[config.mk]
export PLATFORM = ihp-sg13g2
export DESIGN_NAME = vect_rep_ser
export DESIGN_NICKNAME = d
export VERILOG_FILES = /design/src/rtl/vect_rep_ser.sv
export SDC_FILE = /design/constraint.sdc
export NUM_CORES = 1
export LEC_CHECK = 0
export BUFFER_PORTS_ARGS = -buffer_cell sg13g2_buf_2
export CAP_MARGIN = 20
export CORE_ASPECT_RATIO = 1.2
export CORE_MARGIN = 24
export CORE_UTILIZATION = 23
export DETAILED_ROUTE_END_ITERATION = 8
export PLACE_DENSITY = 0.38
export SYNTH_ARGS = -nofsm -noshare
export SYNTH_HDL_FRONTEND = slang
export SYNTH_SLANG_ARGS = --single-unit
export TNS_END_PERCENT = 50
[constraint.sdc]
create_clock -name clk -period 1.3 [get_ports clk]
set_clock_uncertainty 0.05 [all_clocks]
set_input_delay 0.065 -clock clk [delete_from_list [all_inputs] [get_ports clk]]
set_output_delay 0.065 -clock clk [all_outputs]
set_load 0.01 [all_outputs]
[src/rtl/vect_rep_ser.sv]
// Purpose: buffers pixel vectors (2 entries) and emits each channel value REPEAT_NUM times, channel-outer, with line/frame markers.
// Latency: a vector accepted into an empty buffer while idle shows its first word 2 cycles later; IN_CH_NUM*REPEAT_NUM words per pixel.
// Backpressure: ready_o is registered and drops while 2 vectors are buffered; the output side has no backpressure.
module vect_rep_ser #(
  parameter int DATA_WIDTH = 8,
  parameter int IN_CH_NUM  = 8,
  parameter int REPEAT_NUM = 3,
  parameter int STRING_LEN = 224
) (
  input  logic                           clk,
  input  logic                           reset_n,
  input  logic                           valid_i,
  output logic                           ready_o,
  input  logic [DATA_WIDTH*IN_CH_NUM-1:0] data_i,
  input  logic                           sop_i,
  input  logic                           eop_i,
  input  logic                           sof_i,
  input  logic                           eof_i,
  output logic [DATA_WIDTH-1:0]          data_o,
  output logic                           valid_o,
  output logic                           sop_o,
  output logic                           eop_o,
  output logic                           sof_o,
  output logic                           eof_o,
  output logic                           err_o
);

  localparam int CH_W  = (IN_CH_NUM  > 1) ? $clog2(IN_CH_NUM)  : 1;
  localparam int REP_W = (REPEAT_NUM > 1) ? $clog2(REPEAT_NUM) : 1;
  localparam int PIX_W = $clog2(STRING_LEN + 2);
  localparam int PW1   = PIX_W + 1;
  localparam logic [CH_W-1:0]  CH_LAST  = CH_W'(IN_CH_NUM - 1);
  localparam logic [REP_W-1:0] REP_LAST = REP_W'(REPEAT_NUM - 1);
  localparam logic [PIX_W:0]   LEN_W    = PW1'(STRING_LEN);
  localparam logic [PIX_W:0]   LEN_SAT  = PW1'(STRING_LEN + 1);

  typedef struct packed {
    logic                            sop;
    logic                            eop;
    logic                            sof;
    logic                            eof;
    logic [DATA_WIDTH*IN_CH_NUM-1:0] vec;
  } entry_t;

  typedef enum logic {IDLE, SER} state_t;

  entry_t            buf_q [2];
  logic              wr_ptr_q, rd_ptr_q;
  logic [1:0]        occ_q, occ_d;
  logic              ready_q;
  state_t            state_q;
  logic [CH_W-1:0]   ch_cnt_q;
  logic [REP_W-1:0]  rep_cnt_q;
  logic [PIX_W-1:0]  pix_cnt_q;
  logic [PIX_W:0]    pix_nxt;
  logic              err_q;
  logic              push, pop, first_word, last_word;
  entry_t            head;
  logic [DATA_WIDTH-1:0] head_ch;

  assign push       = valid_i & ready_q;
  assign first_word = (ch_cnt_q == '0) && (rep_cnt_q == '0);
  assign last_word  = (ch_cnt_q == CH_LAST) && (rep_cnt_q == REP_LAST);
  assign pop        = (state_q == SER) && last_word;
  assign head       = buf_q[rd_ptr_q];
  assign ready_o    = ready_q;
  assign err_o      = err_q;

  // Occupancy after this cycle's push/pop; a simultaneous push and pop cancel.
  always_comb begin
    occ_d = occ_q;
    if (push && !pop) occ_d = occ_q + 2'd1;
    else if (!push && pop) occ_d = occ_q - 2'd1;
  end

  // Select the current channel of the head vector.
  always_comb begin
    head_ch = '0;
    for (int i = 0; i < IN_CH_NUM; i++) begin
      if (ch_cnt_q == CH_W'(i)) head_ch = head.vec[i*DATA_WIDTH +: DATA_WIDTH];
    end
  end

  // Pixel count as it would be after accepting the presented pixel.
  always_comb begin
    pix_nxt = sop_i ? PW1'(1) : ({1'b0, pix_cnt_q} + PW1'(1));
  end

  // Two-entry vector buffer with registered ready.
  always_ff @(posedge clk or negedge reset_n) begin
    if (!reset_n) begin
      for (int i = 0; i < 2; i++) buf_q[i] <= '0;
      wr_ptr_q <= 1'b0;
      rd_ptr_q <= 1'b0;
      occ_q    <= 2'd0;
      ready_q  <= 1'b0;
    end else begin
      if (push) begin
        buf_q[wr_ptr_q] <= '{sop: sop_i, eop: eop_i, sof: sof_i, eof: eof_i, vec: data_i};
        wr_ptr_q        <= ~wr_ptr_q;
      end
      if (pop) rd_ptr_q <= ~rd_ptr_q;
      occ_q   <= occ_d;
      ready_q <= (occ_d != 2'd2);
    end
  end

  // Serializer FSM with registered outputs; chains straight into the next vector when one is waiting.
  always_ff @(posedge clk or negedge reset_n) begin
    if (!reset_n) begin
      state_q   <= IDLE;
      ch_cnt_q  <= '0;
      rep_cnt_q <= '0;
      data_o    <= '0;
      valid_o   <= 1'b0;
      sop_o     <= 1'b0;
      eop_o     <= 1'b0;
      sof_o     <= 1'b0;
      eof_o     <= 1'b0;
    end else begin
      data_o  <= '0;
      valid_o <= 1'b0;
      sop_o   <= 1'b0;
      eop_o   <= 1'b0;
      sof_o   <= 1'b0;
      eof_o   <= 1'b0;
      case (state_q)
        IDLE: begin
          if (occ_q != 2'd0) begin
            ch_cnt_q  <= '0;
            rep_cnt_q <= '0;
            state_q   <= SER;
          end
        end
        SER: begin
          valid_o <= 1'b1;
          data_o  <= head_ch;
          sop_o   <= head.sop & first_word;
          sof_o   <= head.sof & first_word;
          eop_o   <= head.eop & last_word;
          eof_o   <= head.eof & last_word;
          if (rep_cnt_q == REP_LAST) begin
            rep_cnt_q <= '0;
            if (ch_cnt_q == CH_LAST) begin
              ch_cnt_q <= '0;
              if (occ_d == 2'd0) state_q <= IDLE;
            end else begin
              ch_cnt_q <= ch_cnt_q + CH_W'(1);
            end
          end else begin
            rep_cnt_q <= rep_cnt_q + REP_W'(1);
          end
        end
        default: state_q <= IDLE;
      endcase
    end
  end

  // Line-length check on accepted pixels; the count saturates just past the line length.
  always_ff @(posedge clk or negedge reset_n) begin
    if (!reset_n) begin
      pix_cnt_q <= '0;
      err_q     <= 1'b0;
    end else if (push) begin
      pix_cnt_q <= (pix_nxt > LEN_W) ? LEN_SAT[PIX_W-1:0] : pix_nxt[PIX_W-1:0];
      if (eop_i ? (pix_nxt != LEN_W) : (pix_nxt > LEN_W)) err_q <= 1'b1;
    end
  end

endmodule

==> impl_metrics.yaml, run 1 <==
job:
  drv_cap: 0
die:
  core_area_um2: 59400
  die_w_um: 273
  row_count: 70
  start_util_pct: 23.5
  die_area_um2: 86700
  io_pins: 86
  tap_cells: 0
  die_h_um: 318
grt:
  grt_antenna_before_repair: 0
  grt_pass1_vias: 6240
  grt_max_degree: 17
  grt_usage_pct: 5.05
  grt_pass1_wl_um: 48400
  gr-total-overflow: 0
detailed_routing:
  remaining_drc_errors: 0
  drt_pass1_iterations: 4
  ant_nets: 0
  routed_wl_um: 32900
  vias: 5390
  wire_per_inst_um: 37.7
  via_per_inst: 6.17
  detail_route.iter0.violations: 176
critical_path:
  worstReg2RegStart: "ch_cnt_q[2]$_DFFE_PN0P_"
  critPathArrivalTime_ns: 1.42
  worstSetupPathType: "reg2reg"
  worst_setup_path_start_kind: "register"
  end_kind: "register"
  cp.required_ns: 1.50
  r2r_end: "data_o[1]$_DFF_PN0_"
  r2r_cells: 8
  ff2ff_setup_slack_ns: 0.07
  crit_fanout: 8
clock_network:
  clkLatencyLatePin_ns: 0.38
  cts-root-buf: "buf_8"
  htreeDepth: 5
  cts_tree: "done"
  cts.sink_count: 169
  clkTransAtPathRegs_ns: 0.03
  cts_buffer_depth: 3
  cts_made_buffers: 49
worst_hold_path:
  holdCritStartpoint: "sop_i"
  whs_path_depth: 3
  min_to: "pix_cnt_q[5]$_DFFE_PN0P_"
  worstHoldPathType: "in2reg"
yosys:
  synth-simple-area-share_pct: 6.71
  synthMuxAreaShare_pct: 23.9
  synth_fp_nets: 660
  synth_xor_area_share_pct: 0.520
  synth-seq-cells: 169
  synth_compound_area_share_pct: 6.19
  avgSynthCellArea_um2: 23.7
  synthDistinctLibCells: 30
  yosysWarnings: 1
  synth_cells: 589
  synth_comb_area_leader: "multiplexers"
  syn_area_um2: 14000
  ys_seq_area_share_pct: 59.3
cells_and_area:
  syn2layout_area_growth_pct: 29.9
  fin_util_pct: 30.5
  drive_gt1_share_pct: 21.6
  diodes: 0
  layout_common_cells: "mux2_1, dfrbpq_1, buf_2, dlygate4sd3_1, buf_1"
  nNetsFinal: 937
  finalInstanceArea_um2: 18100
sta:
  hold_slack_ns: 0.188
  worst_pin_slew_ns: 0.288
  rsz0062_at_grt: "no"
  fin_ws_ns: 0.0727
  post-route-period-util_pct: 94.4
  drv_fanout: 1
  setup_viol: 0
  fmax_mhz: 815
  drv_slew: 0
  final-hold-violation-count: 0
  slew_headroom_pct: 88.5
  fin_crit_ns: 1.23
run_status:
  violations: "fanout limit"
  outcome: "finished, violations left"
placement:
  place.gp.congestion: 0.477
  postPlaceCellArea_um2: 15300
  numPortBuffers: 85
  dp.final_hpwl_um: 25800
  place_ws_ns: -0.126
power_and_ir_drop:
  p_per_area_nw_per_um2: 1250
  fin_total_pwr_mw: 22.6
  irDropWorstVdd_v: 0.0322
  power_leakage_nw: 2720
==> registers in the layout, summed over array words and instances (netlist names), 2 cells and up <==
| name | cells |
|---|---|
| occ_q | 2 |
| buf_q | 136 |
| data_o | 8 |
| pix_cnt_q | 8 |
| rep_cnt_q | 2 |
| ch_cnt_q | 3 |
==> stage by stage <==
| step | setup TNS [ns] | std cells |
|---|---|---|
| after floorplan | 0 | 589 |
| after global placement | -0.235 | 740 |
| after detailed placement | -0.171 | 740 |
| after CTS | 0 | 869 |
| after global routing | 0 | 873 |
| final | 0 | 873 |
==> how the worst max path moves through the flow <==
stage	startpoint	to	slack [ns]	depth (start not counted)
floorplan	rd_ptr_q$_DFFE_PN0P_	data_o[3]$_DFF_PN0_	0.19	6
global placement	ch_cnt_q[1]$_DFFE_PN0P_	data_o[6]$_DFF_PN0_	-0.13	6
detailed placement	ch_cnt_q[1]$_DFFE_PN0P_	data_o[6]$_DFF_PN0_	-0.13	6
CTS	rd_ptr_q$_DFFE_PN0P_	data_o[6]$_DFF_PN0_	0.004	7
global route	ch_cnt_q[0]$_DFFE_PN0P_	data_o[6]$_DFF_PN0_	0.003	7
finish	ch_cnt_q[2]$_DFFE_PN0P_	data_o[1]$_DFF_PN0_	0.07	8
==> worst max-delay path, cell delays in order (launching register included) <==
cell      delay (ns)
dfrbpq_2        0.20
buf_1           0.10
buf_8           0.10
and2_2          0.12
buf_1           0.08
a22oi_1         0.13
nand2b_1        0.11
and4_1          0.15
a21oi_1         0.07
==> final cells by class <==
cell class / instances / area [um^2]
Fill cell: 3839 / 41300
Sequential cell: 169 / 8280
Multi-Input combinational cell: 367 / 5230
Timing Repair Buffer: 267 / 2990
Clock buffer: 49 / 1500
Inverter: 12 / 67.1
Clock inverter: 9 / 49.0
==> timing repair <==
action / in CTS / in global routing
setup endpoints to repair: 3 / 8
gates cloned: 0 / 0
hold endpoints to repair: 142 / 0
setup buffers: 1 / 4
resized for setup: 4 / 14
pin swaps: 1 / 5
hold buffers: 70 / 0
==> cell usage after synthesis (all sizes together) <==
cell type | number | share of area, %
a21o | 8 | 0.73
nand2 | 21 | 1.1
a22oi | 16 | 1.2
nand2b | 5 | 0.33
a221oi | 13 | 1.4
nor2 | 22 | 1.2
nand3b | 3 | 0.27
or3 | 1 | 0.091
mux4 | 8 | 2.2
nor4 | 1 | 0.078
nor2b | 8 | 0.52
a21oi | 25 | 1.6
xnor2 | 5 | 0.52
or2 | 4 | 0.26
mux2 | 167 | 22
o21ai | 19 | 1.2
nor3 | 7 | 0.46
nand3 | 12 | 0.78
buf | 41 | 2.8
inv | 12 | 0.48
dfrbpq | 169 | 59
and2 | 17 | 1.1
and4 | 4 | 0.42
or4 | 1 | 0.10
==> per-layer routing <==
| metal | vias to the layer above | track usage [%] | wire length [um] |
|---|---|---|---|
| Metal1 | 2834 | - | - |
| Metal3 | 51 | 8.52 | 15200 |
| Metal2 | 2505 | 12.0 | 17400 |
| Metal4 | 0 | 0 | 324 |
| Metal5 | - | 0 | 0 |
==> report_power, final <==
group | switching [mW] | total, mW | internal (mW)
clock network | 1.74 | 5.41 | 3.67
logic | 2.36 | 5.72 | 3.36
registers | 1.05 | 11.5 | 10.5
total | 5.15 | 22.6 | 17.5
==> kinds of logic after synthesis <==
kind of cell	count (synthesis)
mux	175
flops	169
simple gates	106
compound gates	81
buf+inv	53
xor+xnor	5
Power figures use the tool's default switching activity.
==> inputs of run 2 (changes only) <==
--- a/config.mk
+++ b/config.mk
@@ -7,7 +7,7 @@
 export LEC_CHECK = 0
 export BUFFER_PORTS_ARGS = -buffer_cell sg13g2_buf_2
 export CAP_MARGIN = 20
-export CORE_ASPECT_RATIO = 1.2
+export CORE_ASPECT_RATIO = 1.4
 export CORE_MARGIN = 24
 export CORE_UTILIZATION = 23
 export DETAILED_ROUTE_END_ITERATION = 8
==> run 2 against run 1 <==
Net effect: worst hold slack worse by 0.051 ns; non-clock buffer count down 7; highest routed layer unchanged; largest power group unchanged; count of clock-buffer cells in the layout unchanged; the run still ends with fanout limit unresolved; final area up 4.5%; cell count down 0.80%; clock power up 40%; utilization up 1.2 points; fmax down 2.3%; register-to-register slack worse by 0.03 ns; combinational power about the same; worst setup slack worse by 0.028 ns; largest cell class unchanged; sequential power about the same; critical endpoint is now data_o[3]$_DFF_PN0_.
==> impl_metrics.yaml, run 2 (synthesis gave the netlist of run 1 again) <==
run_status:
  outcome: "finished, violations left"
  violations: "fanout limit"
detailed_routing:
  remaining_drc_errors: 0
  ant_nets: 0
  wl_metal3_um: 14500
  via_per_inst: 6.31
  metal4_length_um: 696
  vias: 5466
  routed_wl_um: 32700
  wire_per_inst_um: 37.8
  drt_pass1_iterations: 4
  wl_metal2_um: 17500
  detail_route.iter0.violations: 251
cells_and_area:
  largest-register: "buf_q"
  layout_common_cells: "mux2_1, dfrbpq_1, buf_2, dlygate4sd3_1, buf_1"
  largest_reg_flops: 136
  fin_util_pct: 31.7
  nNetsFinal: 930
  diodes: 0
  fill_cells: 3787
  finalInstanceArea_um2: 18900
  syn2layout_area_growth_pct: 35.7
  top_regs: "buf_q (136), data_o (8), pix_cnt_q (8)"
  drive_gt1_share_pct: 22.4
  final_cells: 866
  multiInputGateArea_um2: 5220
  regArea_um2: 8280
sta:
  fmax_mhz: 796
  fin_crit_ns: 1.26
  setup_viol: 0
  worst_pin_slew_ns: 0.315
  drv_slew: 0
  post-route-period-util_pct: 96.6
  slew_headroom_pct: 87.4
  final-hold-violation-count: 0
  drv_fanout: 1
  tns_ns: 0
  rsz0062_at_grt: "yes"
clock_network:
  cts-root-buf: "buf_16"
  htreeDepth: 5
  cts_buffer_depth: 3
  cts_tree: "done"
  cts.sink_count: 169
  clkTransAtPathRegs_ns: 0.02
  clkLatencyLatePin_ns: 0.32
  cts_made_buffers: 49
critical_path:
  crit_family: "compound AO/OA/AOI/OAI gates"
  crit_path_max_incr_delay_ns: 0.30
  slowest_stage: "a221oi_1"
  path_cells: "buf_8 -> buf_8 -> buf_1 -> mux2_1 -> a221oi_1 -> a21oi_1"
  worst_setup_path_start_kind: "register"
  cp.required_ns: 1.43
  crit_fanout: 8
  end_kind: "register"
  worstSetupPathType: "reg2reg"
  path_common_cell: "buf_8"
  critPathArrivalTime_ns: 1.38
  path_buf_inv: 3
job:
  drv_cap: 0
power_and_ir_drop:
  irDropWorstVdd_v: 0.0104
  p_per_area_nw_per_um2: 1310
  power_leakage_nw: 2720
placement:
  postPlaceCellArea_um2: 15500
  numPortBuffers: 85
  place.gp.congestion: 0.491
  dp.final_hpwl_um: 25700
  dp.cells: 736
grt:
  gr-total-overflow: 0
  grt_pass1_vias: 6193
  grt_max_degree: 17
  grt_antenna_before_repair: 0
  grt_usage_pct: 5.11
  grt_pass1_wl_um: 48200
die:
  io_pins: 86
  core_area_um2: 59700
  die_h_um: 339
  die_w_um: 256
  die_area_um2: 86900
  row_count: 76
  tap_cells: 0
  start_util_pct: 23.4
worst_hold_path:
  worstHoldPathType: "in2reg"
-- run 2: cell count changes in the layout (fill, tap and decap cells not counted), sizes merged --
cell         before  now
buf             246  240
dlygate4sd3      70   69
-- run 2: timing repair --
action / 4_1_cts / 5_1_grt
resized for setup: 3 / 8
endpoints found under the hold margin: 141 / 0
cloned: 0 / 0
pin swaps: 2 / 1
setup buffers: 0 / 3
endpoints found under the setup margin: 1 / 15
hold buffers: 69 / 0
-- run 2: worst paths after layout --
path | startpoint | endpoint | slack [ns] | cells past startpoint
min in group asynchronous | reset_n | sop_o$_DFF_PN0_ | 0.34 | 2
setup reg to reg | rd_ptr_q$_DFFE_PN0P_ | data_o[3]$_DFF_PN0_ | 0.04 | 6
hold reg to reg | err_o$_DFFE_PN0P_ | err_o$_DFFE_PN0P_ | 0.23 | 1
setup / recovery | rd_ptr_q$_DFFE_PN0P_ | data_o[3]$_DFF_PN0_ | 0.04 | 6
hold / removal | valid_i | pix_cnt_q[2]$_DFFE_PN0P_ | 0.14 | 5
max in group asynchronous | reset_n | buf_q[40]$_DFFE_PN0P_ | 0.39 | 4
-- run 2: final cells by class --
cell class                 instances  area share, %
sequential                       169           43.7
multi-input combinational        367           27.6
timing repair buffer             260           16.3
clock buffer                      49           11.7
inverter                          12          0.383
clock inverter                     9          0.259
-- run 2: where the power goes --
| group | total (mW) | switching, mW | internal [mW] |
|---|---|---|---|
| Combinational | 5.73 | 2.34 | 3.39 |
| Sequential | 11.5 | 1.06 | 10.5 |
| Clock | 7.55 | 2.07 | 5.48 |
| Total | 24.8 | 5.47 | 19.3 |
-- run 2: per-stage QoR --
stage | worst slack (ns) | hold slack (ns) | total power, mW
after floorplan | 0.187 | 0.0939 | 15.0
after global placement | -0.0803 | 0.213 | 17.2
after detailed placement | -0.0872 | 0.214 | 17.2
after CTS | 0.0155 | 0.101 | 25.0
after global routing | -0.0202 | 0.127 | 25.9
final | 0.0443 | 0.137 | 24.8
-- run 2: worst min-delay path: cells and delay by family --
kind / cells / cell delay, ns
AO/OA/AOI/OAI: 1 / 0.05
AND/OR/NAND/NOR: 2 / 0.12
buffers and inverters: 2 / 0.19
-- run 2: metal layers --
| layer | part of all wire (%) | GRT usage, % | up-vias |
|---|---|---|---|
| Metal1 | - | - | 2822 |
| Metal2 | 54 | 12.6 | 2580 |
| Metal3 | 44 | 8.13 | 64 |
| Metal4 | 2.1 | 0.0984 | 0 |
| Metal5 | 0 | 0 | - |
